### src/rtl/fetch_unit.sv
// Instruction fetch sequencer: owns the PC, issues one instruction-memory read
// at a time, and hands each returned word with its PC to decode.
module fetch_unit #(
  parameter logic [31:0] RESET_PC = 32'h0000_0000
) (
  input  logic        clk,
  input  logic        rst,
  output logic        imem_req_valid,
  input  logic        imem_req_ready,
  output logic [31:0] imem_req_addr,
  input  logic        imem_resp_valid,
  input  logic [31:0] imem_resp_data,
  output logic        inst_valid,
  input  logic        inst_ready,
  output logic [31:0] inst_data,
  output logic [31:0] inst_pc,
  input  logic        redirect_valid,
  input  logic [31:0] redirect_pc
);

  localparam int unsigned SW = 3;

  localparam logic [SW-1:0] IDLE  = 3'd0;
  localparam logic [SW-1:0] REQ   = 3'd1;
  localparam logic [SW-1:0] WAIT  = 3'd2;
  localparam logic [SW-1:0] HOLD  = 3'd3;
  localparam logic [SW-1:0] DRAIN = 3'd4;

  logic [SW-1:0] state, state_n;
  logic [31:0]   pc, pc_n;
  logic [31:0]   inst_data_n, inst_pc_n;
  logic          inst_valid_n;
  logic          req_valid_n;
  logic [31:0]   redirect_target;
  logic          redirect_lsb_unused;

  // Redirect targets are word aligned; the low two bits are dropped.
  assign redirect_target     = {redirect_pc[31:2], 2'b00};
  assign redirect_lsb_unused = |redirect_pc[1:0];

  // The request address is the PC register itself, so it has no input path.
  assign imem_req_addr = pc;

  // Next-state, next-PC and next-output logic; redirect overrides all events.
  always_comb begin
    state_n      = state;
    pc_n         = pc;
    inst_valid_n = inst_valid;
    inst_data_n  = inst_data;
    inst_pc_n    = inst_pc;

    case (state)
      IDLE:  state_n = REQ;
      REQ:   if (imem_req_ready) state_n = WAIT;
      WAIT: begin
        if (imem_resp_valid) begin
          inst_data_n  = imem_resp_data;
          inst_pc_n    = pc;
          inst_valid_n = 1'b1;
          pc_n         = pc + 32'd4;
          state_n      = HOLD;
        end
      end
      HOLD: begin
        if (inst_ready) begin
          inst_valid_n = 1'b0;
          state_n      = REQ;
        end
      end
      DRAIN: if (imem_resp_valid) state_n = REQ;
      default: state_n = IDLE;
    endcase

    if (redirect_valid) begin
      pc_n         = redirect_target;
      inst_valid_n = 1'b0;
      inst_data_n  = inst_data;
      inst_pc_n    = inst_pc;
      case (state)
        IDLE:    state_n = IDLE;
        REQ:     state_n = imem_req_ready  ? DRAIN : REQ;
        WAIT:    state_n = imem_resp_valid ? REQ   : DRAIN;
        HOLD:    state_n = REQ;
        DRAIN:   state_n = imem_resp_valid ? REQ   : DRAIN;
        default: state_n = IDLE;
      endcase
    end

    req_valid_n = (state_n == REQ);
  end

  // State, PC and registered outputs.
  always_ff @(posedge clk or posedge rst) begin
    if (rst) begin
      state          <= IDLE;
      pc             <= RESET_PC;
      imem_req_valid <= 1'b0;
      inst_valid     <= 1'b0;
      inst_data      <= 32'h0;
      inst_pc        <= 32'h0;
    end else begin
      state          <= state_n;
      pc             <= pc_n;
      imem_req_valid <= req_valid_n;
      inst_valid     <= inst_valid_n;
      inst_data      <= inst_data_n;
      inst_pc        <= inst_pc_n;
    end
  end

endmodule

### config.mk
export PLATFORM = ihp-sg13g2
export DESIGN_NAME = fetch_unit
export DESIGN_NICKNAME = d
export VERILOG_FILES = /design/src/rtl/fetch_unit.sv
export SDC_FILE = /design/constraint.sdc
export NUM_CORES = 1
export LEC_CHECK = 0
export ABC_AREA = 1
export BUFFER_PORTS_ARGS = -buffer_cell sg13g2_buf_2
export CORE_UTILIZATION = 46
export CTS_CLUSTER_DIAMETER = 50
export CTS_CLUSTER_SIZE = 6
export DETAILED_ROUTE_END_ITERATION = 6
export PLACE_DENSITY = 0.79
export RECOVER_POWER = 50
export SYNTH_ARGS = -nofsm -noshare
export SYNTH_HDL_FRONTEND = slang
export SYNTH_SLANG_ARGS = --single-unit
### constraint.sdc
create_clock -name clk -period 2.1 [get_ports clk]
set_input_delay 0.315 -clock clk [delete_from_list [all_inputs] [get_ports clk]]
set_output_delay 0.315 -clock clk [all_outputs]
set_load 0.03 [all_outputs]
==> Word-level counts from Yosys, hierarchy flattened <==
Index checks and enable logic that the tools add are counted.
{ "op_classes": {"n_eq_ne": 7, "bitwise": 1, "mux": 16, "addsub": 1, "reduce_logical": 8} }
{ "op_table": {"columns": ["op", "n"], "rows": [
  ["32-bit 2-to-1 mux", 3],
  ["32-bit by 3-bit adder with 32-bit output, second input constant", 1],
  ["3-bit 2-to-1 mux", 7],
  ["3-bit one-hot mux with 5 select lines", 1],
  ["3-bit one-hot mux with 3 select lines", 1],
  ["3-bit by 1-bit equality test with 1-bit output, second input constant", 2],
  ["3-bit by 2-bit equality test with 1-bit output, second input constant", 2],
  ["3-bit != test, second input constant", 2],
  ["3-bit AND reduction", 2],
  ["2-bit nonzero test", 2],
  ["3-bit equality test, second input constant", 1],
  ["3-bit zero test", 1],
  ["1-bit 2-to-1 mux", 3],
  ["3-bit nonzero test", 1],
  ["1-bit one-hot mux with 2 select lines", 1],
  ["2-bit AND reduction", 1],
  ["2-bit OR reduction", 1],
  ["1-bit NOT", 1]
]} }
{ "totals": {"output_inout_bits": 98, "in_bits": 70, "word_cells": 39, "reg_bits": 101} }

==> Longest topological paths before layout <==
Gate-level depths: netlist (run 1).
{ "logic_depth": {"ltp_word": 5, "depth_mapped": 14, "mapped_depth_nobuf": 14} }

==> Worst setup path before layout (run 1) <==
Ideal clock, no wire load.
{ "synth_timing": {"path_kind": "reg-to-reg", "from": "register pc[2] (netlist: imem_req_addr[2])", "to": "register pc[30] (netlist: imem_req_addr[30])", "path_stages_with_launch": 14, "arrival_ps": 2070, "period_less_slack_ps": 2191, "setup_slack_ps": -91, "setup_time_ps": 121, "path_cell_list": "dfrbpq_1 nand2_2 nor3_2 nand4_1 nor3_2 nand4_1 nor3_2 nand4_1 nor3_2 nand3_1 nor3_2 nand3_1 nand3_1 nand2_1"} }
{ "synth_via": {"elab_chain_len": 4} }
{ "synth_rtl": {"columns": ["item", "line_no", "rtl"], "rows": [
  ["start, declared", "30", "logic [31:0] pc, pc_n;"],
  ["start signal, assigned", "103", "pc <= pc_n;"],
  ["32-bit by 3-bit adder with 32-bit output", "60", "pc_n = pc + 32'd4;"],
  ["32-bit 2-to-1 mux", "56", "if (imem_resp_valid) begin"],
  ["32-bit 2-to-1 mux", "52", "case (state)"],
  ["32-bit 2-to-1 mux", "74", "if (redirect_valid) begin"]
]} }
Every way passes these cells. The select of a mux whose other input is x is not followed.
A chain may end at the register's enable or synchronous reset.

==> Worst setup path in the final report (run 1) <==
Ends and elaborated chain as after synthesis.

==> reports/summary.txt, run 1 <==
Psw - 1.60 mW
Portion of total power attributed to the clock network - 0.181
Clock slew at reported path FFs - 40 ps
Master cell of the clock root buffer - sg13g2_buf_4
Inserted Clock Buffers - 17
Number of global-route vias before repair - 3,953
Required time worst endpoint - 2310 ps
GRT overflow - 0
Setup skew after layout - 6.40 ps
Routed vias - 3,797
Max-cap check violation count - 0
H-Tree Level Count - 4
Proportion of synthesized chip area in sequential cells - 0.606
Die extent in x - 166 um
Depth of the most critical reg-to-reg path - 15
RD Place Congestion - 0.545
Dpl cells - 614
Largest net degree at the start of global routing - 17
Kind of start point of the critical path - flop
Syn-to-layout area delta - 27.9%
Clock latency on the worst-skew pair - 340 ps
Category of the most critical setup path - flop to flop
Tot GR Track Use - 0.0874
Period Utilization, post-route - 0.923
Worst Min Path Start - imem_resp_data[8]
Placed standard-cell area - 0.00952 mm^2
# nets final - 716
Number of buffers added on ports - 161
Unrepaired setup endpoints after global routing - true
Number of clock sinks seen by CTS - 97
Max clock buf depth - 2
Power density over the cells - 594 mW/mm^2
IR Drop Worst-Case VDD - 0.00539 V
Global-route wire length before repair - 26.8 mm
CTS tree - built
Vertical extent of the die - 166 um
Total DRC errors in the routed layout - 0
Final HPWL from detailed placement - 14.2 mm
Inserted Diodes - 0
Worst-Margin Slew - 265 ps
Result of the run - complete, but fails checks
Area of the core - 0.0167 mm^2
Reg2Reg Setup Slack - 160 ps
Effective utilization at floorplan - 0.469
Number of non-filler instances in the completed layout - 659
Ratio of routed vias to standard cells - 5.76
Area share of the leading cell type in the synthesized netlist - 0.606
Max-slew violations - 0
RR Startpoint - imem_req_addr[2]$_DFFE_PP0P_
Tapcells inserted - 0
Cell area after synthesis - 0.00784 mm^2
Cell accounting for the most synthesized area - sg13g2_dfrbpq_1
Top fanout value on the critical path - 4
Cells traversed along the worst timing path - nand2_2, nor3_2, nand4_1, nor3_2, nand4_1, buf_2, nor3_2, nand4_1, nor3_2, nand3_1, nor3_2, nand2_2, nand2_1, nand3_1, nand2_1
Part of the total power dissipated in combinational logic - 0.237
Switching fraction of total power - 0.269
Worst slew slack as a fraction of its limit - 0.894
Setup TNS - 0 ps
Power Internal - 4.35 mW
CP peak stage delay - 200 ps
Element type at the critical path end - flop
Wire length after detailed routing - 17.8 mm
Final hold vios - 0
Hold slack final - 168 ps
Average routed wire per standard cell - 27.0 um
Cts-stage hold buffer count - 0
Cell occurring most often along the worst timing path - sg13g2_nor3_2
Yosys warning total - 1
Pins over their fanout limit - 1
Minimum setup slack in the final design - 162 ps
Leakage power - 472 nW
Cell count of the worst hold path - 2
Synthesized instance count - 424
Max Freq - 516 MHz
Worst slack at placement - -26.0 ps
Reg power frac - 0.582
Worst min-delay path class - input port to flop
Fraction of layout instances using a drive strength above 1 - 0.238
Row count - 34
Antenna violations before repair - 0
Antenna-violating nets left - 0
Minimum clock period - 1940 ps
Crit path arrival time - 2150 ps
Count of endpoints failing setup in the final report - 0
Die Outline Area - 0.0274 mm^2
Ports placed on the boundary - 168
Initial detailed-routing violation count - 202
Standard cell with the maximum stage delay on the critical path - sg13g2_dfrbpq_2
Synth area leaders - sg13g2_dfrbpq_1 61%, sg13g2_mux2_1 8.8%, sg13g2_nand2_1 5.3%
Final Instance Area - 0.0100 mm^2
Count of TritonRoute iterations in the first routing pass - 4
Violated checks - max-fanout violations
Mapped Avg Cell Area - 18.5 um^2
Number of distinct library cell variants in the gate-level netlist after synthesis - 25
Hold Crit Endpoint - inst_data[8]$_DFFE_PP0P_
Flip-flop and latch count after synthesis - 97
FF-to-FF End - imem_req_addr[30]$_DFFE_PP0P_
[per-stage QoR]
step                       util  total power, mW
final                     0.600             5.96
after CTS                 0.601             6.07
after global placement    0.570             4.94
after global routing      0.600             6.21
after floorplan               -             4.35
after detailed placement  0.570             4.98
[power groups by stage]
stage / sequential, mW / combinational [mW] / clock, mW
after floorplan: 3.97 / 0.381 / 0
after global placement: 3.48 / 1.46 / 0
after detailed placement: 3.50 / 1.48 / 0
after CTS: 3.48 / 1.49 / 1.10
after global routing: 3.51 / 1.52 / 1.18
final: 3.47 / 1.41 / 1.08
[layout by cell type (no fill, tap or decap), types with 5 or more instances in the layout]
| cell | count |
|---|---|
| sg13g2_buf_2 | 123 |
| sg13g2_buf_1 | 100 |
| sg13g2_dfrbpq_1 | 93 |
| sg13g2_nand2_1 | 55 |
| sg13g2_inv_1 | 51 |
| sg13g2_nor2_1 | 43 |
| sg13g2_mux2_1 | 38 |
| sg13g2_a21oi_1 | 29 |
| sg13g2_nand3_1 | 27 |
| sg13g2_a22oi_1 | 19 |
| sg13g2_o21ai_1 | 18 |
| sg13g2_buf_8 | 16 |
| sg13g2_xnor2_1 | 6 |
| sg13g2_nor3_2 | 5 |
[critical path, delay by kind of cell, from the launching register on]
family / cells / cell delay (ps)
simple gates: 14 / 1500
flops: 1 / 200
buf+inv: 1 / 110
[cells by family after synthesis]
family          share of synthesized area
buf+inv                            0.0486
other cells                      0.000926
flops                               0.606
compound gates                     0.0841
xor+xnor                           0.0111
simple gates                        0.161
mux                                0.0879
[registers in the layout (all words and copies together) (netlist names)]
| name | count |
|---|---|
| inst_data | 32 |
| state | 3 |
| imem_req_addr | 30 |
| imem_req_valid | 1 |
| inst_pc | 30 |
| inst_valid | 1 |
[worst max-delay path by stage]
| stage | end | slack, ps | from | depth (start not counted) |
|---|---|---|---|---|
| after global placement | imem_req_addr[28]$_DFFE_PP0P_ | 90 | imem_req_addr[2]$_DFFE_PP0P_ | 15 |
| after floorplan | imem_req_addr[30]$_DFFE_PP0P_ | -60 | imem_req_addr[2]$_DFFE_PP0P_ | 13 |
| final | imem_req_addr[30]$_DFFE_PP0P_ | 160 | imem_req_addr[2]$_DFFE_PP0P_ | 15 |
| after CTS | imem_req_addr[30]$_DFFE_PP0P_ | -0.0009 | imem_req_addr[2]$_DFFE_PP0P_ | 14 |
| after global routing | imem_req_addr[30]$_DFFE_PP0P_ | -30 | imem_req_addr[2]$_DFFE_PP0P_ | 15 |
| after detailed placement | imem_req_addr[28]$_DFFE_PP0P_ | -30 | imem_req_addr[2]$_DFFE_PP0P_ | 15 |
[synth_stat cells, drive strengths merged]
library cell   n
inv           38
nor2b          2
xnor2          6
and2           1
nand2         59
nand2b         1
nor3           9
nor2          45
nand3b         3
o21ai         18
a221oi         1
dfrbpq        97
nand4          3
a22oi         19
mux2          38
tielo          1
a21o           1
buf           23
nand3         27
a21oi         29
nor4           3
[timing repair]
item	in CTS	in global routing
pin swaps	5	7
setup buffers	7	8
gates resized for setup	2	4
endpoints found under the hold margin	0	0
endpoints found under the setup margin	6	9
[layout make-up]
type,instances,area [um^2]
multi-input combinational,265,2720
clock buffer,17,392
fill,906,6680
timing repair buffer,223,1840
tie,4,29.0
sequential,97,4760
clock inverter,15,81.6
inverter,38,214
[metal layers]
layer	wire length, um	global-route usage	up-vias
Metal1	-	-	1959
Metal2	9300	0.219	1755
Metal3	8020	0.138	83
Metal4	486	0.000506	0
Metal5	0	0	-
(Power assumes the default switching activity.)
==> run 2: changes to the inputs <==
- CELL_PAD_IN_SITES_DETAIL_PLACEMENT: unset -> 0
- CELL_PAD_IN_SITES_GLOBAL_PLACEMENT: unset -> 1
- CORE_UTILIZATION: 46 -> 36
- PLACE_DENSITY: 0.79 -> 0.81
==> run 2 against run 1 <==
  * The run still ends with max-fanout violations unresolved
  * Critical path type unchanged
  * Via count is 3.6% lower
  * Register-to-register slack worse by 140 ps
  * Fmax is 6.6% lower
  * Utilization is 11 points lower
  * Sequential power hardly changed
  * Global-route usage is 1.3 points lower
  * Clock skew hardly changed
  * Combinational power hardly changed
  * Non-clock buffer count is 1 higher
  * Critical path depth is 1 lower
  * Total power is 11% higher
  * Die area is 22% higher
==> reports/summary.txt, run 2 (synthesis gave the netlist of run 1 again) <==
Violated checks - max-fanout violations
Wire length after detailed routing - 18.3 mm
Element type at the critical path end - flop
Initial detailed-routing violation count - 189
Final HPWL from detailed placement - 14.7 mm
Max Freq - 482 MHz
Portion of total power attributed to the clock network - 0.263
Max-cap check violation count - 0
Most frequent cells in the layout - 129 x sg13g2_buf_2, 94 x sg13g2_buf_1, 93 x sg13g2_dfrbpq_1
Number of global-route vias before repair - 3,906
Dpl cells - 617
Number of clock sinks seen by CTS - 97
Required time worst endpoint - 2280 ps
Psw - 1.69 mW
Largest Register - inst_data
Period Utilization, post-route - 0.988
Antenna violations before repair - 0
RR Startpoint - imem_req_addr[2]$_DFFE_PP0P_
Category of the most critical setup path - flop to flop
Crit path arrival time - 2250 ps
Minimum setup slack in the final design - 26.0 ps
Worst-Margin Slew - 244 ps
Ratio of routed vias to standard cells - 5.55
CTS tree - built
Top fanout value on the critical path - 4
Final hold vios - 0
Leakage power - 724 nW
Vertical extent of the die - 183 um
Syn-to-layout area delta - 33.1%
Max-slew violations - 0
Area of the core - 0.0211 mm^2
# nets final - 717
Die extent in x - 183 um
Depth of the most critical reg-to-reg path - 14
Setup skew after layout - 6.32 ps
Total DRC errors in the routed layout - 0
Number of buffers added on ports - 161
IR Drop Worst-Case VDD - 0.00766 V
FF-to-FF End - imem_req_addr[30]$_DFFE_PP0P_
Number of flip-flops in the largest register - 32
Setup TNS - 0 ps
Effective utilization at floorplan - 0.372
Cell count of the worst hold path - 2
Inserted Clock Buffers - 17
Routed vias - 3,662
Clock slew at reported path FFs - 30 ps
Clock latency on the worst-skew pair - 300 ps
Minimum clock period - 2070 ps
Number of non-filler instances in the completed layout - 660
H-Tree Level Count - 4
Part of the total power dissipated in combinational logic - 0.213
Power density over the cells - 635 mW/mm^2
Die Outline Area - 0.0333 mm^2
Inserted Diodes - 0
Switching fraction of total power - 0.255
Antenna-violating nets left - 0
Kind of start point of the critical path - flop
Hold slack final - 206 ps
Hold Crit Endpoint - inst_data[10]$_DFFE_PP0P_
Commonest non-fill, non-tap cell in the layout - sg13g2_buf_2
GRT overflow - 0
Unrepaired setup endpoints after global routing - true
Largest net degree at the start of global routing - 17
Power Internal - 4.93 mW
Worst slew slack as a fraction of its limit - 0.903
Global-route wire length before repair - 27.8 mm
Average routed wire per standard cell - 27.8 um
Count of TritonRoute iterations in the first routing pass - 4
Worst min-delay path class - input port to flop
Result of the run - complete, but fails checks
Tot GR Track Use - 0.0744
Max clock buf depth - 2
Utilization after layout - 0.495
Master cell of the clock root buffer - sg13g2_buf_8
Count of endpoints failing setup in the final report - 0
Row count - 38
Startpoint of the most critical setup path - imem_req_addr[2]$_DFFE_PP0P_
RD Place Congestion - 0.523
Reg power frac - 0.524
Ports placed on the boundary - 168
Worst Min Path Start - imem_resp_data[10]
Fraction of layout instances using a drive strength above 1 - 0.255
Pins over their fanout limit - 1
Reg2Reg Setup Slack - 30 ps
Tapcells inserted - 0
Worst slack at placement - -32.9 ps
==> run 2: what timing repair did <==
action | in CTS | in global routing
setup buffers | 2 | 9
hold buffers | 0 | 0
pin swaps | 3 | 10
setup endpoints to repair | 6 | 7
gates resized for setup | 0 | 10
==> run 2: critical path: stages, from the launching register on <==
cell	delay, ps
sg13g2_dfrbpq_2	200
sg13g2_nand2_2	90
sg13g2_nor3_2	150
sg13g2_nand4_1	180
sg13g2_nor3_2	140
sg13g2_nand4_1	100
sg13g2_buf_2	110
sg13g2_nor3_2	90
sg13g2_nand4_1	160
sg13g2_nor3_2	140
sg13g2_nand3_1	150
sg13g2_nor3_2	180
sg13g2_nand3_1	140
sg13g2_nand3_1	80
sg13g2_nand2_1	50
==> run 2: final cells by class <==
type                       instances  area, um^2
clock buffer                      17         749
clock inverter                    15        81.6
fill                            1258       10700
inverter                          38         214
multi-input combinational        265        2730
sequential                        97        4760
tie                                4        29.0
timing repair buffer             224        1880
==> run 2: routing by layer <==
| metal | part of all wire | track usage | wire length (um) |
|---|---|---|---|
| Metal2 | 0.53 | 0.187 | 9780 |
| Metal3 | 0.45 | 0.117 | 8220 |
| Metal4 | 0.018 | 0.000404 | 328 |
| Metal5 | 0.000055 | 0 | 1 |
==> run 2: how the worst max path moves through the flow <==
stage / to / slack [ps]
floorplan: imem_req_addr[30]$_DFFE_PP0P_ / -60
global placement: imem_req_addr[28]$_DFFE_PP0P_ / 80
detailed placement: imem_req_addr[30]$_DFFE_PP0P_ / -30
CTS: imem_req_addr[26]$_DFFE_PP0P_ / 2
global route: imem_req_addr[30]$_DFFE_PP0P_ / -170
finish: imem_req_addr[30]$_DFFE_PP0P_ / 30
==> run 2: stage by stage <==
step	cell area, um^2	power [mW]
after floorplan	7870	4.35
after CTS	10400	6.76
after global routing	10400	6.89
final	10400	6.62
after global placement	9570	4.96
after detailed placement	9570	4.99
==> run 2: power groups by stage <==
stage / registers (mW) / logic [mW] / clock network [mW]
after floorplan: 3.97 / 0.381 / 0
after global placement: 3.49 / 1.48 / 0
after detailed placement: 3.50 / 1.49 / 0
after CTS: 3.49 / 1.49 / 1.78
after global routing: 3.52 / 1.53 / 1.85
final: 3.47 / 1.41 / 1.74
==> run 3: changes to the inputs <==
- GPL_TIMING_DRIVEN: unset -> 0
==> run 3 against run 2 <==
  * The flow finishes with violations (max-fanout violations, negative setup slack)
  * Clock skew decreased by 0.59 ps
  * Design area rose by 0.83%
  * Total power increased by 0.51%
  * Global-route usage increased by 1.1 points
  * Critical path type unchanged
  * Largest cell class unchanged
  * Largest power group unchanged
==> reports/summary.txt, run 3 (synthesis gave the netlist of run 1 again) <==
Result of the run - complete, but fails checks
Violated checks - max-fanout violations, negative setup slack
Worst-Margin Slew - 273 ps
Largest net degree at the start of global routing - 17
RD Place Congestion - 0.533
Effective utilization at floorplan - 0.372
Commonest non-fill, non-tap cell in the layout - sg13g2_buf_2
Clock slew at reported path FFs - 30 ps
Most frequent cells in the layout - 132 x sg13g2_buf_2, 106 x sg13g2_buf_1, 93 x sg13g2_dfrbpq_1
Worst min-delay path class - input port to flop
Unrepaired setup endpoints after global routing - true
IR Drop Worst-Case VDD - 0.00480 V
Cts-stage hold buffer count - 0
Leakage power - 720 nW
Power density over the cells - 632 mW/mm^2
Required time worst endpoint - 2270 ps
Tapcells inserted - 0
Worst slew slack as a fraction of its limit - 0.891
# nets final - 731
Final HPWL from detailed placement - 16.8 mm
Crit path arrival time - 2310 ps
GRT overflow - 0
Power Total - 6.66 mW
Antenna-violating nets left - 0
Hold slack final - 208 ps
Clock latency on the worst-skew pair - 300 ps
Fraction of layout instances using a drive strength above 1 - 0.249
Standard cell with the maximum stage delay on the critical path - sg13g2_dfrbpq_2
Antenna violations before repair - 0
Inserted Clock Buffers - 17
Vertical extent of the die - 183 um
CTS tree - built
Count of TritonRoute iterations in the first routing pass - 4
Number of non-filler instances in the completed layout - 674
Wire length after detailed routing - 21.2 mm
Category of the most critical setup path - flop to flop
Die Outline Area - 0.0333 mm^2
Number of global-route vias before repair - 4,061
Total DRC errors in the routed layout - 0
Top fanout value on the critical path - 4
Number of buffers added on ports - 160
Master cell of the clock root buffer - sg13g2_buf_8
Cell family contributing the most delay on the critical path - simple AND/OR/NAND/NOR gates
Syn-to-layout area delta - 34.2%
Combined buffer and inverter count along the critical path - 2
Die extent in x - 183 um
CP peak stage delay - 200 ps
H-Tree Level Count - 4
Area of the core - 0.0211 mm^2
Routed vias - 3,938
Reg2Reg Setup Slack - -30 ps
Largest Register - inst_data
Setup skew after layout - 5.73 ps
Worst slack at placement - -639 ps
Max-slew violations - 0
Dpl cells - 624
Global-route wire length before repair - 30.9 mm
Average routed wire per standard cell - 31.5 um
Cells traversed along the worst timing path - inv_4, nor3_2, nand4_1, nor3_2, nand4_1, buf_2, nor3_2, nand4_1, nor3_2, nand3_1, nor3_2, nand3_1, nand3_1, nand2_1
Minimum setup slack in the final design - -34.7 ps
Element type at the critical path end - flop
Period Utilization, post-route - 1.02
Max clock buf depth - 2
Ports placed on the boundary - 168
Inserted Diodes - 0
Cell occurring most often along the worst timing path - sg13g2_nor3_2
Number of clock sinks seen by CTS - 97
Count of endpoints failing setup in the final report - 2
Number of flip-flops in the largest register - 32
Kind of start point of the critical path - flop
Final hold vios - 0
Tot GR Track Use - 0.0853
Utilization after layout - 0.499
Minimum clock period - 2130 ps
Max Freq - 468 MHz
Pins over their fanout limit - 1
Initial detailed-routing violation count - 226
Ratio of routed vias to standard cells - 5.84
Row count - 38
Max-cap check violation count - 0
-- run 3: cell count changes in the layout (fill, tap and decap cells not counted) --
cell,previous run,this run
sg13g2_a21oi_2,0,1
sg13g2_nand2_2,6,4
sg13g2_nor2_2,4,2
sg13g2_a21oi_1,29,28
sg13g2_nor2_1,41,43
sg13g2_inv_1,51,50
sg13g2_buf_8,2,1
sg13g2_inv_4,1,2
sg13g2_nand2_1,53,55
sg13g2_buf_1,94,106
sg13g2_buf_2,129,132
-- run 3: metal layers --
metal	vias to the layer above	routed length (um)	global-route usage
Metal1	1995	-	-
Metal2	1835	11000	0.211
Metal3	106	9580	0.136
Metal4	2	585	0.00189
Metal5	-	27	0
-- run 3: through the flow --
step	cell area (um^2)	TNS, ps
after global placement	9320	-3520
final	10500	-53.8
after global routing	10500	-2400
after floorplan	7870	-120
after detailed placement	9590	-4130
after CTS	10600	-476
-- run 3: power by group --
part	switching, mW	internal, mW
Combinational	0.935	0.512
Clock	0.572	1.16
Sequential	0.209	3.27
-- run 3: repair_timing --
item / in CTS / in global routing
setup buffers: 14 / 5
setup endpoints to repair: 10 / 25
resized for setup: 8 / 4
pin swaps: 15 / 11
-- run 3: worst register-to-register path: stages, from the launching register on --
cell and delay, ps:
sg13g2_dfrbpq_2 200, sg13g2_inv_4 40, sg13g2_nor3_2 140, sg13g2_nand4_1 190, sg13g2_nor3_2 120, sg13g2_nand4_1 120, sg13g2_buf_2 120, sg13g2_nor3_2 100
sg13g2_nand4_1 170, sg13g2_nor3_2 170, sg13g2_nand3_1 180, sg13g2_nor3_2 190, sg13g2_nand3_1 160, sg13g2_nand3_1 70, sg13g2_nand2_1 60
-- run 3: cell type report --
| cell class | count | area, um^2 |
|---|---|---|
| multi-input cells | 265 | 2720 |
| clock inverters | 15 | 81.6 |
| repair buffers | 215 | 1800 |
| fillers | 1259 | 10600 |
| tie cells | 4 | 29.0 |
| inverters | 38 | 220 |
| clock buffers | 17 | 749 |
| plain buffers | 23 | 169 |
| flip-flops and latches | 97 | 4760 |
-- run 3: final timing paths --
kind / start / end / depth (start not counted)
min in group asynchronous: rst / imem_req_addr[9]$_DFFE_PP0P_ / 3
min: imem_resp_data[18] / inst_data[18]$_DFFE_PP0P_ / 2
min reg2reg: inst_pc[26]$_DFFE_PP0P_ / inst_pc[26]$_DFFE_PP0P_ / 2
max reg2reg: imem_req_addr[4]$_DFFE_PP0P_ / imem_req_addr[31]$_DFFE_PP0P_ / 14
max in group asynchronous: rst / inst_data[2]$_DFFE_PP0P_ / 5
max: imem_req_addr[4]$_DFFE_PP0P_ / imem_req_addr[31]$_DFFE_PP0P_ / 14
